## src/rtl/smac_ctrl_pkg.sv

```systemverilog
// Shared types and geometry for the serial-MAC controller: job loop bounds,
// FSM encoding and the per-beat tag that travels down the strobe pipeline.
package smac_ctrl_pkg;

    localparam int M      = 16;
    localparam int PA     = 8;
    localparam int PW     = 4;
    localparam int MNO    = 288;
    localparam int NCHUNK = MNO / M;
    localparam int NLANE  = 4;
    localparam int PIPE_D = 6;

    localparam int KW = $clog2(PA);
    localparam int JW = $clog2(PW);
    localparam int CW = $clog2(NCHUNK);
    localparam int LW = 2;

    localparam logic [KW-1:0] K_LAST = KW'(PA - 1);
    localparam logic [JW-1:0] J_LAST = JW'(PW - 1);
    localparam logic [LW-1:0] L_LAST = LW'(NLANE - 1);
    localparam logic [CW-1:0] C_LAST = CW'(NCHUNK - 1);

    typedef enum logic [2:0] {
        IDLE,
        CLEAR,
        FEED,
        DRAIN,
        OUT
    } state_t;

    typedef struct packed {
        logic [KW-1:0] k;
        logic [JW-1:0] j;
        logic [LW-1:0] l;
        logic [CW-1:0] c;
        logic          vld;
    } tag_t;

endpackage

```

## src/rtl/s_mac_ctrl_pipe.sv

```systemverilog
// Tag delay line: tap[i] holds the tag of the beat accepted i+1 cycles ago.
// Always advances; flush or reset empties every stage so no stale strobe fires.
module s_mac_ctrl_pipe
    import smac_ctrl_pkg::*;
(
    input  logic                  clk,
    input  logic                  rst,
    input  logic                  flush,
    input  tag_t                  tag_in,
    output tag_t [PIPE_D-1:0]     tap
);

    tag_t [PIPE_D-1:0] sr_q;
    tag_t [PIPE_D-1:0] sr_d;

    always_comb begin
        sr_d    = sr_q;
        sr_d[0] = tag_in;
        for (int i = 1; i < PIPE_D; i++) begin
            sr_d[i] = sr_q[i-1];
        end
        if (flush) begin
            sr_d = '0;
        end
    end

    always_ff @(posedge clk) begin
        if (rst) begin
            sr_q <= '0;
        end else begin
            sr_q <= sr_d;
        end
    end

    assign tap = sr_q;

endmodule

```

## src/rtl/s_mac_ctrl.sv

```systemverilog
// Serial-MAC sequencer: accepts bit-serial beats while FEED, decodes delayed tags into
// batch 0-3 strobes, then presents 4 output lanes. Beats are refused outside FEED.
module s_mac_ctrl
    import smac_ctrl_pkg::*;
(
    input  logic       clk,
    input  logic       rst,
    input  logic       start,
    input  logic       in_valid,
    output logic       in_ready,
    output logic       busy,
    output logic       done,
    output logic       out_valid,
    output logic       proto_err,
    output logic       cl_en_gen,
    output logic       w_en_a,
    output logic       w_en_w,
    output logic       w_en_br,
    output logic       MSB_a,
    output logic       cl_en_ac1,
    output logic       w_and_s_ac1,
    output logic       MSB_w,
    output logic       w_en_neg,
    output logic       cl_en_ac2,
    output logic       valid_ac2,
    output logic [1:0] sel_ac2,
    output logic       cl_en_ac3,
    output logic       valid_ac3,
    output logic       s_en_ac3,
    output logic [1:0] sel_ac3,
    output logic [1:0] sel_mux_relu
);

    state_t          state_q, state_d;
    logic [KW-1:0]   k_q, k_d;
    logic [JW-1:0]   j_q, j_d;
    logic [LW-1:0]   l_q, l_d;
    logic [CW-1:0]   c_q, c_d;
    logic [1:0]      ocnt_q, ocnt_d;

    tag_t              tag_in;
    tag_t [PIPE_D-1:0] tap;
    logic              accept, perr, last_beat, ac3_hit, last_ac3;
    logic              unused_tap;

    assign accept    = (state_q == FEED) && in_valid && !rst;
    assign perr      = (state_q == FEED) && !in_valid && (k_q != '0);
    assign last_beat = (k_q == K_LAST) && (j_q == J_LAST) && (l_q == L_LAST) && (c_q == C_LAST);
    // tap[4] is T+5: the ac3 write of a word whose last weight bit just finished
    assign ac3_hit   = tap[4].vld && (tap[4].k == K_LAST) && (tap[4].j == J_LAST);
    assign last_ac3  = ac3_hit && (tap[4].l == L_LAST) && (tap[4].c == C_LAST);
    assign unused_tap = ^tap;

    always_ff @(posedge clk) begin
        if (rst) begin
            state_q <= IDLE;
            k_q     <= '0;
            j_q     <= '0;
            l_q     <= '0;
            c_q     <= '0;
            ocnt_q  <= '0;
        end else begin
            state_q <= state_d;
            k_q     <= k_d;
            j_q     <= j_d;
            l_q     <= l_d;
            c_q     <= c_d;
            ocnt_q  <= ocnt_d;
        end
    end

    always_comb begin
        state_d = state_q;
        case (state_q)
            IDLE:    if (start) state_d = CLEAR;
            CLEAR:   state_d = FEED;
            FEED: begin
                if (perr) begin
                    state_d = IDLE;
                end else if (accept && last_beat) begin
                    state_d = DRAIN;
                end
            end
            DRAIN:   if (last_ac3) state_d = OUT;
            OUT:     if (ocnt_q == 2'd3) state_d = IDLE;
            default: state_d = IDLE;
        endcase
    end

    always_comb begin
        k_d    = k_q;
        j_d    = j_q;
        l_d    = l_q;
        c_d    = c_q;
        ocnt_d = (state_q == OUT) ? ocnt_q + 2'd1 : 2'd0;
        if (state_q == CLEAR || perr) begin
            k_d = '0;
            j_d = '0;
            l_d = '0;
            c_d = '0;
        end else if (accept) begin
            if (k_q == K_LAST) begin
                k_d = '0;
                if (j_q == J_LAST) begin
                    j_d = '0;
                    if (l_q == L_LAST) begin
                        l_d = '0;
                        c_d = c_q + CW'(1);
                    end else begin
                        l_d = l_q + LW'(1);
                    end
                end else begin
                    j_d = j_q + JW'(1);
                end
            end else begin
                k_d = k_q + KW'(1);
            end
        end
    end

    always_comb begin
        tag_in = '0;
        if (accept) begin
            tag_in.k   = k_q;
            tag_in.j   = j_q;
            tag_in.l   = l_q;
            tag_in.c   = c_q;
            tag_in.vld = 1'b1;
        end
    end

    s_mac_ctrl_pipe u_pipe (
        .clk    (clk),
        .rst    (rst),
        .flush  (perr),
        .tag_in (tag_in),
        .tap    (tap)
    );

    // Outputs are forced low during reset so nothing downstream sees a stale strobe.
    always_comb begin
        in_ready     = 1'b0;
        busy         = 1'b0;
        done         = 1'b0;
        out_valid    = 1'b0;
        proto_err    = 1'b0;
        cl_en_gen    = 1'b0;
        w_en_a       = 1'b0;
        w_en_w       = 1'b0;
        w_en_br      = 1'b0;
        MSB_a        = 1'b0;
        cl_en_ac1    = 1'b0;
        w_and_s_ac1  = 1'b0;
        MSB_w        = 1'b0;
        w_en_neg     = 1'b0;
        cl_en_ac2    = 1'b0;
        valid_ac2    = 1'b0;
        sel_ac2      = 2'd0;
        cl_en_ac3    = 1'b0;
        valid_ac3    = 1'b0;
        s_en_ac3     = 1'b0;
        sel_ac3      = 2'd0;
        sel_mux_relu = 2'd0;
        if (!rst) begin
            in_ready    = (state_q == FEED);
            busy        = (state_q != IDLE);
            proto_err   = perr;
            cl_en_gen   = (state_q == CLEAR);
            w_en_a      = accept;
            w_en_w      = accept;
            w_en_br     = tap[0].vld;
            MSB_a       = tap[0].vld && (tap[0].k == '0);
            cl_en_ac1   = (state_q == CLEAR) || tap[1].vld;
            w_and_s_ac1 = tap[1].vld && (tap[1].k != '0);
            w_en_neg    = tap[2].vld && (tap[2].k == K_LAST);
            MSB_w       = w_en_neg && (tap[2].j == '0);
            valid_ac2   = tap[3].vld && (tap[3].k == K_LAST);
            sel_ac2     = valid_ac2 ? tap[3].l : 2'd0;
            valid_ac3   = ac3_hit;
            sel_ac3     = ac3_hit ? tap[4].l : 2'd0;
            s_en_ac3    = ac3_hit && (tap[4].c != '0);
            cl_en_ac3   = (state_q == CLEAR);
            cl_en_ac2   = (state_q == CLEAR) ||
                          (tap[5].vld && (tap[5].k == K_LAST) &&
                           (tap[5].j == J_LAST) && (tap[5].l == L_LAST));
            out_valid    = (state_q == OUT);
            sel_mux_relu = out_valid ? ocnt_q : 2'd0;
            done         = out_valid && (ocnt_q == 2'd3);
        end
    end

endmodule

```

## config.mk

```make
export PLATFORM = asap7
export DESIGN_NAME = s_mac_ctrl
export DESIGN_NICKNAME = d
export VERILOG_FILES = /design/src/rtl/smac_ctrl_pkg.sv /design/src/rtl/s_mac_ctrl_pipe.sv /design/src/rtl/s_mac_ctrl.sv
export SDC_FILE = /design/constraint.sdc
export NUM_CORES = 1
export LEC_CHECK = 0
export BUFFER_PORTS_ARGS = -buffer_cell BUFx2_ASAP7_75t_R
export CAP_MARGIN = 25
export CORE_AREA = 2 2 14.1 14.3
export CORNER = TC
export CTS_BUF_LIST = BUFx8_ASAP7_75t_R
export CTS_CLUSTER_SIZE = 25
export DETAILED_ROUTE_END_ITERATION = 16
export DIE_AREA = 0 0 16.1 16.3
export PLACE_DENSITY = 0.57
export SYNTH_ARGS = -nofsm -noshare
export SYNTH_HDL_FRONTEND = slang
export SYNTH_SLANG_ARGS = --single-unit
```

## constraint.sdc

```tcl
# times in ps, capacitances in fF
create_clock -name clk -period 350 [get_ports clk]
set_input_delay 70 -clock clk [delete_from_list [all_inputs] [get_ports clk]]
set_output_delay 70 -clock clk [all_outputs]
set_load 3 [all_outputs]
```

==> results by group, run 1 <==
STA
  • Max Slew Vio Count: 0
  • Clk_skew: 3.126 ps
  • Fmax achieved: 2939 MHz
  • Tightest Pin Transition: between 80 and 90 ps
  • Setup tns final: 0 ps
  • Final worst-path cycle share: 0.9721
  • Slew headroom: 0.7209
  • Final setup violation count: 0
  • Unrepaired setup endpoints after global routing: false
  • Final hold vios: 0
  • Fin crit period: approximately 340 ps

CTS
  • CTS Buffer Depth: 2
  • CTS tree: done
  • TritonCTS Buffers: 9
  • Worst-skew pair later-pin latency: 54 ps
  • Clk sink count: 90
  • H-tree Lvls: 3
  • Cts hold-fix bufs: 0
  • CTS clk-pin slew, worst paths: between 15 and 20 ps
  • Root Driver: BUFx8

Worst setup path
  • Crit-path leading delay family: simple AND/OR/NAND/NOR gates
  • Required @ worst endpoint: 280 ps
  • Worst setup EP type: output pin
  • CP max stage delay: 65 ps
  • Critical path class: flop to output pin
  • Bufs and invs on worst path: 3
  • Worst path arrival time: 270 ps
  • Most frequent CP cell: OR3x1
  • Crit-path max FO: 6
  • Critical Path Source Type: flop
  • Slowest cell on crit path: DFFHQNx1
  • Crit path cell chain: BUFx3 > NAND2x1 > OR3x1 > OR3x1 > INVx1 > BUFx2

Layout
  • Share of cells above drive strength 1: 0.2121
  • Commonest non-fill, non-tap cell in the layout: DFFHQNx1
  • Nets: 330
  • Most frequent cells in the layout: DFFHQNx1, NOR2x1, BUFx2
  • Register area: roughly 26 um2
  • Antenna Cells: 0
  • Area of the multi-input gates: between 15 and 20 um2
  • Filler cells: 642
  • Area grow syn2layout: 15.52%
  • Cell Count, Final, Fillers Out: 418

Synth
  • Syn. warnings: 1
  • Post-Synthesis Cells: 289
  • Synthesized area per cell: roughly 0.15 um2
  • Net Count, Synth: between 200 and 300
  • Post-synthesis sequential area ratio: 0.5970
  • Post-Syn Area: ~44 um2
  • Distinct cell type count after synthesis: 22
  • Seq cells post-synth: 90

Drt
  • Drt drc: 0
  • Number of DRC markers in iteration 0: 44
  • DR WL/cell: 1.349 um
  • Vias per cell: 5.328
  • 1st-pass router iterations: 2
  • Routed Antenna Nets: 0
  • Routed WL: 564 um
  • DR vias: 2227

Power and ir drop
  • Static Leak: 42.13 nW
  • Worst vdd ir: about 3000 uV
  • Pwr Density: 11760 mW/mm2
  • Total power: 0.5972 mW

Placed design
  • PortBufs: 28
  • DP Wirelength: ~420 um
  • Post-placement cell count: 400
  • Gpl congestion: around 0.5

Floorplanning
  • # rows: 44
  • Die Wd: 16.10 um
  • Num ports: 29
  • Initial core utilization: 0.3073
  • DIE AREA: 262.4 um2
  • Die height: 16.30 um
  • Core area: roughly 140 um2

Global route
  • Largest net degree at the start of global routing: 57
  • Vias in the first global route: 2148
  • GRT Overall Usage: 0.02853
  • First-pass GRT wire length: 955 um
  • Gr ovfl total: 0

Worst hold path
  • Hold Crit Class: flop to flop

Outcome
  • Outcome: complete, no violations

Run
  • Max Cap Viol: 0
## where the power goes
group          total [mW]  leakage, nW  internal (mW)  switching (mW)
Sequential          0.317         19.7          0.313         0.00392
Combinational      0.0840         19.8         0.0337          0.0503
Clock               0.197         2.61         0.0943           0.102
Total               0.597         42.1          0.441           0.156
## what timing repair did
| action | CTS | global route |
|---|---|---|
| pin swaps | 0 | 0 |
| setup buffers | 0 | 3 |
| resized for setup | 2 | 2 |
| endpoints found under the setup margin | 2 | 3 |
## metal layers
| metal | part of all wire | routed length (um) | track usage | vias to the layer above |
|---|---|---|---|---|
| M7 | 0 | 0 | 0 | - |
| M6 | 0 | 0 | 0 | 0 |
| M5 | 0.027 | 15 | 0.009927 | 0 |
| M4 | 0.073 | 41 | 0.01760 | 22 |
| M3 | 0.48 | 270 | 0.05404 | 67 |
| M2 | 0.42 | 236 | 0.05824 | 1145 |
| M1 | - | - | - | 993 |
## stage by stage
stage               utilization  area [um2]  setup slack [ps]  hold slack [ps]
floorplan                     -       43.96             7.923            48.86
global placement         0.3386       48.43             45.63            48.83
detailed placement       0.3386       48.43             43.09            49.08
CTS                      0.3529       50.49             1.513            46.68
global route             0.3550       50.78             1.191            46.34
finish                   0.3550       50.78             9.773            46.52
## worst paths after layout
path,start,slack [ps],end,cells after the start
worst max register to register,k_q[2],54,state_q[2],6
worst max-delay path,state_q[0],10,done,6
worst min-delay path,u_pipe.tap[31],47,u_pipe.tap[44],1
worst min register to register,u_pipe.tap[31],47,u_pipe.tap[44],1
## synthesized netlist by cell type
cell type  number  area [um2]
AND2x2          7      0.6124
AND3x1         14       1.225
AND4x1          3      0.3062
AOI211x1        1      0.1750
AOI21x1         3      0.3499
AOI221x1        1      0.2041
BUFx2          13      0.9477
BUFx6f          1      0.1458
DFFHQNx1       90       26.24
INVx1          17      0.7436
NAND2x1         8      0.6998
NAND2x2         1      0.1458
NAND3x1         1      0.1604
NOR2x1         86       7.523
OA21x2          3      0.3062
OAI21x1         4      0.4666
OR2x2           2      0.1750
OR3x1          17       1.487
OR4x1           9      0.9185
OR5x1           4      0.4666
XNOR2x1         1      0.1750
XOR2x2          3      0.4811
## area by class of cell
type,instances,area share
Sequential cell,90,0.5171
Clock buffer,9,0.03101
Multi-Input combinational cell,168,0.3127
Timing Repair Buffer,40,0.06546
Tap cell,88,0.05053
Inverter,17,0.01464
Clock inverter,6,0.008613
## state kept, by name, indices dropped and copies added, names as in the netlist
| name | count |
|---|---|
| j_q | 2 |
| u_pipe.tap | 73 |
| state_q | 3 |
| l_q | 2 |
| ocnt_q | 2 |
| k_q | 3 |
| c_q | 5 |
## cells by family (layout without fill, tap and decap cells)
| family | Yosys count | count (layout) | synth area share |
|---|---|---|---|
| AO/OA/AOI/OAI | 12 | 12 | 0.03416 |
| AND/OR/NAND/NOR | 152 | 152 | 0.3121 |
| buffers and inverters | 31 | 72 | 0.04179 |
| XOR/XNOR | 4 | 4 | 0.01493 |
| flip-flops | 90 | 90 | 0.5970 |
No activity file was read; power rests on OpenSTA's default activity.
==> inputs of run 2 (changes only) <==
- CTS_CLUSTER_SIZE: 25 -> 10
- RECOVER_POWER: unset -> 50
==> run 2 against run 1 <==
Compared with the run above:
- sequential power about the same
- wire length shrank 0.35%
- sequential cell count unchanged
- fmax increased by 0.41%
- via count fell by 0.45%
- highest routed layer unchanged
- combinational power down 2%
- critical endpoint is now s_en_ac3
- global-route usage did not move
- die area stayed put
- clock skew barely moved
- utilization fell by 0.19 points
- clock power barely moved
- non-clock buffer count did not move
==> results by group, run 2 (synthesis gave the netlist of run 1 again) <==
Worst setup path
  • Worst setup EP type: output pin (unchanged)
  • Critical R2R Capture: u_pipe.tap[32] (was state_q[2])
  • Slowest cell on crit path: DFFHQNx1 (unchanged)
  • Critical Path Source Type: flop (unchanged)
  • Reg2Reg Setup Slack: 15 ps (was 54 ps)
  • Reg2Reg Depth: 6 (unchanged)
  • R2r startpoint: k_q[0] (was k_q[2])
  • Worst path arrival time: 269 ps (was 270 ps)
  • Crit path cell chain: OR4x1 > OR3x1 > OR2x2 > INVx1 > OA21x2 > BUFx2 (was BUFx3 > NAND2x1 > OR3x1 > OR3x1 > INVx1 > BUFx2)
  • Crit-path max FO: 2 (was 6)
  • Bufs and invs on worst path: 2 (was 3)
  • Cell depth of the worst setup path: 6 (unchanged)
  • Setup crit end: s_en_ac3 (was done)
  • Worst setup path startpoint: u_pipe.tap[61] (was state_q[0])
  • Critical path class: flop to output pin (unchanged)
  • CP max stage delay: 56 ps (was 65 ps)
  • Required @ worst endpoint: 280 ps (about the same)
  • Crit-path leading delay family: simple AND/OR/NAND/NOR gates (unchanged)

Floorplanning
  • Num ports: 29 (unchanged)
  • DIE AREA: 262.4 um2 (unchanged)
  • Initial core utilization: 0.3073 (unchanged)
  • Die height: 16.30 um (unchanged)
  • # rows: 44 (unchanged)
  • Die Wd: 16.10 um (unchanged)
  • Core area: 143.1 um2 (unchanged)

STA
  • Slew headroom: 0.4786 (was 0.7209)
  • Setup tns final: 0 ps (unchanged)
  • Tightest Pin Transition: 166.9 ps (was 89.31 ps)
  • Final hold vios: 0 (unchanged)
  • Unrepaired setup endpoints after global routing: false (unchanged)
  • Fin crit period: 338.8 ps (was 340.2 ps)
  • Final worst-path cycle share: 0.9681 (was 0.9721)
  • Max Slew Vio Count: 0 (unchanged)
  • Final setup violation count: 0 (unchanged)
  • Fmax achieved: 2951 MHz (was 2939 MHz)
  • Clk_skew: 3.094 ps (was 3.126 ps)

Power and ir drop
  • Static Leak: 41.54 nW (was 42.13 nW)
  • Pwr Density: 11770 mW/mm2 (was 11760 mW/mm2)
  • Worst vdd ir: 2915 uV (was 2918 uV)

Global route
  • Largest net degree at the start of global routing: 57 (unchanged)
  • GRT Overall Usage: 0.02853 (unchanged)
  • First-pass GRT wire length: 955 um (unchanged)
  • Vias in the first global route: 2148 (unchanged)
  • Gr ovfl total: 0 (unchanged)

Layout
  • Post-layout instance area: 50.51 um2 (was 50.78 um2)
  • Area grow syn2layout: 14.89% (was 15.52%)
  • Most frequent cells in the layout: DFFHQNx1, NOR2x1, BUFx2 (unchanged)
  • Antenna Cells: 0 (unchanged)
  • Share of cells above drive strength 1: 0.2091 (was 0.2121)
  • Commonest non-fill, non-tap cell in the layout: DFFHQNx1 (unchanged)
  • Largest register FFs: 73 (unchanged)
  • Nets: 330 (unchanged)

Drt
  • Vias per cell: 5.304 (was 5.328)
  • Drt drc: 0 (unchanged)
  • Routed WL: 562 um (was 564 um)
  • DR WL/cell: 1.344 um (was 1.349 um)
  • Number of DRC markers in iteration 0: 32 (was 44)
  • DR vias: 2217 (was 2227)
  • Routed Antenna Nets: 0 (unchanged)
  • 1st-pass router iterations: 4 (was 2)

CTS
  • CTS clk-pin slew, worst paths: 17 ps (about the same)
  • TritonCTS Buffers: 9 (unchanged)
  • H-tree Lvls: 3 (unchanged)
  • Clk sink count: 90 (unchanged)
  • Root Driver: BUFx8 (unchanged)
  • Cts hold-fix bufs: 0 (unchanged)
  • CTS Buffer Depth: 2 (unchanged)
  • Worst-skew pair later-pin latency: 54 ps (about the same)
  • CTS tree: done (unchanged)

Placed design
  • Placed instance area: 48.43 um2 (unchanged)
  • DP Wirelength: 418.8 um (unchanged)
  • Gpl congestion: 0.5000 (unchanged)
  • PortBufs: 28 (unchanged)

Worst hold path
  • Hold Crit Class: flop to flop (unchanged)
  • Hold path cells: 1 (unchanged)

Outcome
  • Outcome: complete, no violations (unchanged)

Run
  • Max Cap Viol: 0 (unchanged)
-- run 2: stage by stage --
step	hold slack, ps	power [mW]	util	cells	setup slack, ps
floorplan	48.86	0.3992	-	289	7.923
global placement	48.83	0.4114	0.3386	400	45.63
detailed placement	49.08	0.4113	0.3386	400	43.09
CTS	46.68	0.6024	0.3529	415	1.513
global route	46.34	0.6121	0.3530	418	0.7832
finish	46.53	0.5945	0.3530	418	11.16
-- run 2: repair_timing --
item                       4_1_cts  5_1_grt
setup buffers                    0        3
setup endpoints to repair        2        3
gates resized for setup          2        2
-- run 2: report_power, final --
part,switching [mW],internal (mW)
clock,0.102,0.0943
sequential,0.00315,0.313
combinational,0.0500,0.0322
-- run 2: cell type report --
type | count | area [um2]
Clock inverter | 6 | 0.4374
Sequential cell | 90 | 26.26
Fill cell | 639 | 92.55
Inverter | 17 | 0.7436
Clock buffer | 9 | 1.575
Tap cell | 88 | 2.566
Timing Repair Buffer | 40 | 3.106
Multi-Input combinational cell | 168 | 15.82
-- run 2: worst min-delay path by stage --
stage	slack, ps	start	end
after detailed placement	49	u_pipe.tap[40]	u_pipe.tap[53]
after floorplan	49	u_pipe.tap[1]	u_pipe.tap[14]
after global routing	46	u_pipe.tap[9]	u_pipe.tap[22]
final	47	u_pipe.tap[31]	u_pipe.tap[44]
after CTS	47	u_pipe.tap[7]	u_pipe.tap[20]
after global placement	49	u_pipe.tap[48]	u_pipe.tap[61]
-- run 2: metal layers --
layer / global-route usage / wire, um / vias up / share of wire
M7: 0 / 0 / - / 0
M6: 0 / 0 / 0 / 0
M5: 0.009927 / 15 / 0 / 0.027
M4: 0.01760 / 42 / 22 / 0.075
M3: 0.05404 / 271 / 69 / 0.48
M2: 0.05824 / 233 / 1133 / 0.41
M1: - / - / 993 / -
==> inputs of run 3 (changes only) <==
- clock period: 350 -> 400 ps (I/O delays scaled with it)
==> run 3 against run 2 <==
Compared with the run above:
- combinational power is 23% lower
- critical path depth is 1 lower
- clock power is 6% lower
- largest cell class unchanged
- register-to-register slack better by 52 ps
- worst setup slack better by 7.5 ps
- critical endpoint is now w_en_a
- via count is 2.3% lower
- sequential share of layout area is 0.35 points higher
- clock skew is 0.53 ps higher
- power is 11% lower
==> results by group, run 3 (synthesis gave the netlist of run 1 again) <==
Outcome
  • Outcome: complete, no violations (unchanged)

Power and ir drop
  • Worst vdd ir: 2505 uV (was 2915 uV)
  • Static Leak: 40.12 nW (was 41.54 nW)
  • Pwr Density: 10560 mW/mm2 (was 11770 mW/mm2)

CTS
  • Worst-skew pair later-pin latency: 54 ps (about the same)
  • H-tree Lvls: 3 (unchanged)
  • Clk sink count: 90 (unchanged)
  • Setup Buffers After CTS: 0 (unchanged)
  • Cts hold-fix bufs: 0 (unchanged)
  • CTS tree: done (unchanged)
  • TritonCTS Buffers: 9 (unchanged)
  • CTS resizes: 0 (was 2)
  • CTS clk-pin slew, worst paths: 18 ps (was 17 ps)
  • CTS Buffer Depth: 2 (unchanged)
  • Root Driver: BUFx8 (unchanged)

Layout
  • Nets: 321 (was 330)
  • Register area: 26.24 um2 (was 26.26 um2)
  • Share of cells above drive strength 1: 0.1931 (was 0.2091)
  • Antenna Cells: 0 (unchanged)
  • Area grow syn2layout: 14.06% (was 14.89%)
  • Commonest non-fill, non-tap cell in the layout: DFFHQNx1 (unchanged)
  • Largest register FFs: 73 (unchanged)
  • Most frequent cells in the layout: DFFHQNx1, NOR2x1, BUFx2 (unchanged)
  • Filler cells: 651 (was 639)
  • Area of the multi-input gates: 15.88 um2 (was 15.82 um2)
  • Util after Layout: 0.3505 (was 0.3530)

Global route
  • First-pass GRT wire length: 925 um (was 955 um)
  • Largest net degree at the start of global routing: 60 (was 57)
  • Gr ovfl total: 0 (unchanged)
  • GRT Overall Usage: 0.02762 (was 0.02853)
  • Vias in the first global route: 2024 (was 2148)

STA
  • Fin crit period: 381.3 ps
  • Unrepaired setup endpoints after global routing: false (unchanged)
  • Final setup violation count: 0 (unchanged)
  • Final hold vios: 0 (unchanged)
  • Tightest Pin Transition: 237.0 ps (was 166.9 ps)
  • Fmax achieved: 2622 MHz
  • Slew headroom: 0.2595 (was 0.4786)
  • Slack of the critical path: 18.67 ps (was 11.16 ps)
  • Setup tns final: 0 ps (unchanged)
  • Clk_skew: 3.623 ps (was 3.094 ps)
  • Final worst-path cycle share: 0.9533
  • Max Slew Vio Count: 0 (unchanged)

Drt
  • Drt drc: 0 (unchanged)
  • Vias per cell: 5.293 (was 5.304)
  • Routed WL: 553 um (was 562 um)
  • 1st-pass router iterations: 2 (was 4)
  • DR vias: 2165 (was 2217)
  • DR WL/cell: 1.352 um (was 1.344 um)
  • Routed Antenna Nets: 0 (unchanged)
  • Number of DRC markers in iteration 0: 21 (was 32)

Floorplanning
  • Die height: 16.30 um (unchanged)
  • Initial core utilization: 0.3073 (unchanged)
  • # rows: 44 (unchanged)
  • Die Wd: 16.10 um (unchanged)
  • Core area: 143.1 um2 (unchanged)
  • DIE AREA: 262.4 um2 (unchanged)
  • Num ports: 29 (unchanged)

Worst setup path
  • Worst path arrival time: 301 ps (was 269 ps)
  • Crit-path max FO: 19 (was 2)
  • Worst setup EP type: output pin (unchanged)
  • Crit-path leading delay family: buffers and inverters (was simple AND/OR/NAND/NOR gates)
  • Slowest cell on crit path: DFFHQNx1 (unchanged)
  • Crit path cell chain: NAND2x2 > OR4x1 > BUFx3 > INVx1 > BUFx2 (was OR4x1 > OR3x1 > OR2x2 > INVx1 > OA21x2 > BUFx2)
  • CP max stage delay: 81 ps (was 56 ps)
  • Bufs and invs on worst path: 3 (was 2)
  • Critical path class: flop to output pin (unchanged)
  • Critical Path Source Type: flop (unchanged)
  • Required @ worst endpoint: 320 ps (was 280 ps)

Run
  • Max Cap Viol: 0 (unchanged)

Placed design
  • Post-Place Worst Slack: 52.93 ps (was 43.09 ps)
  • Gpl congestion: 0.5129 (was 0.5000)
  • DP Wirelength: 415.4 um (was 418.8 um)
  • PortBufs: 28 (unchanged)

Worst hold path
  • Hold Crit Class: flop to flop (unchanged)
[run 3: worst register-to-register path: cells and delay by family (launching register included)]
family	cells	stage delay [ps]
DFF	1	81
and+or+nand+nor	4	154
buffers and inverters	1	90
[run 3: worst paths after layout]
check | startpoint | to | slack [ps] | depth (start not counted)
min reg2reg | u_pipe.tap[29] | u_pipe.tap[42] | 46 | 1
min | u_pipe.tap[29] | u_pipe.tap[42] | 46 | 1
max | state_q[0] | w_en_a | 19 | 5
max reg2reg | state_q[0] | u_pipe.tap[33] | 67 | 5
[run 3: through the flow]
stage	total power [mW]	std cells	instance area, um2	hold WS [ps]
floorplan	0.3493	289	43.96	48.86
global placement	0.3545	394	47.79	48.90
finish	0.5297	409	50.14	46.12
detailed placement	0.3548	394	47.79	49.11
global route	0.5438	409	50.14	47.20
CTS	0.5335	409	50.21	46.53
[run 3: where the power goes]
part | internal [mW] | switching [mW]
Sequential | 0.273 | 0.00816
Clock | 0.0918 | 0.0936
Combinational | 0.0249 | 0.0379
Total | 0.390 | 0.140
[run 3: routing by layer]
layer  wire [um]  part of all wire  GRT usage  vias up
M7             0                 0          0        -
M6             0                 0          0        0
M5            15             0.027   0.008841        0
M4            40             0.072    0.01863       23
M3           267              0.48    0.05278       64
M2           230              0.42    0.05506     1102
M1             -                 -          -      976
[run 3: final cells by class]
cell class / instances / share of cell area
inverters: 17 / 0.01483
clock inverters: 5 / 0.01338
multi-input cells: 168 / 0.3167
clock buffers: 10 / 0.03489
flip-flops and latches: 90 / 0.5234
repair buffers: 31 / 0.04565
well taps: 88 / 0.05118
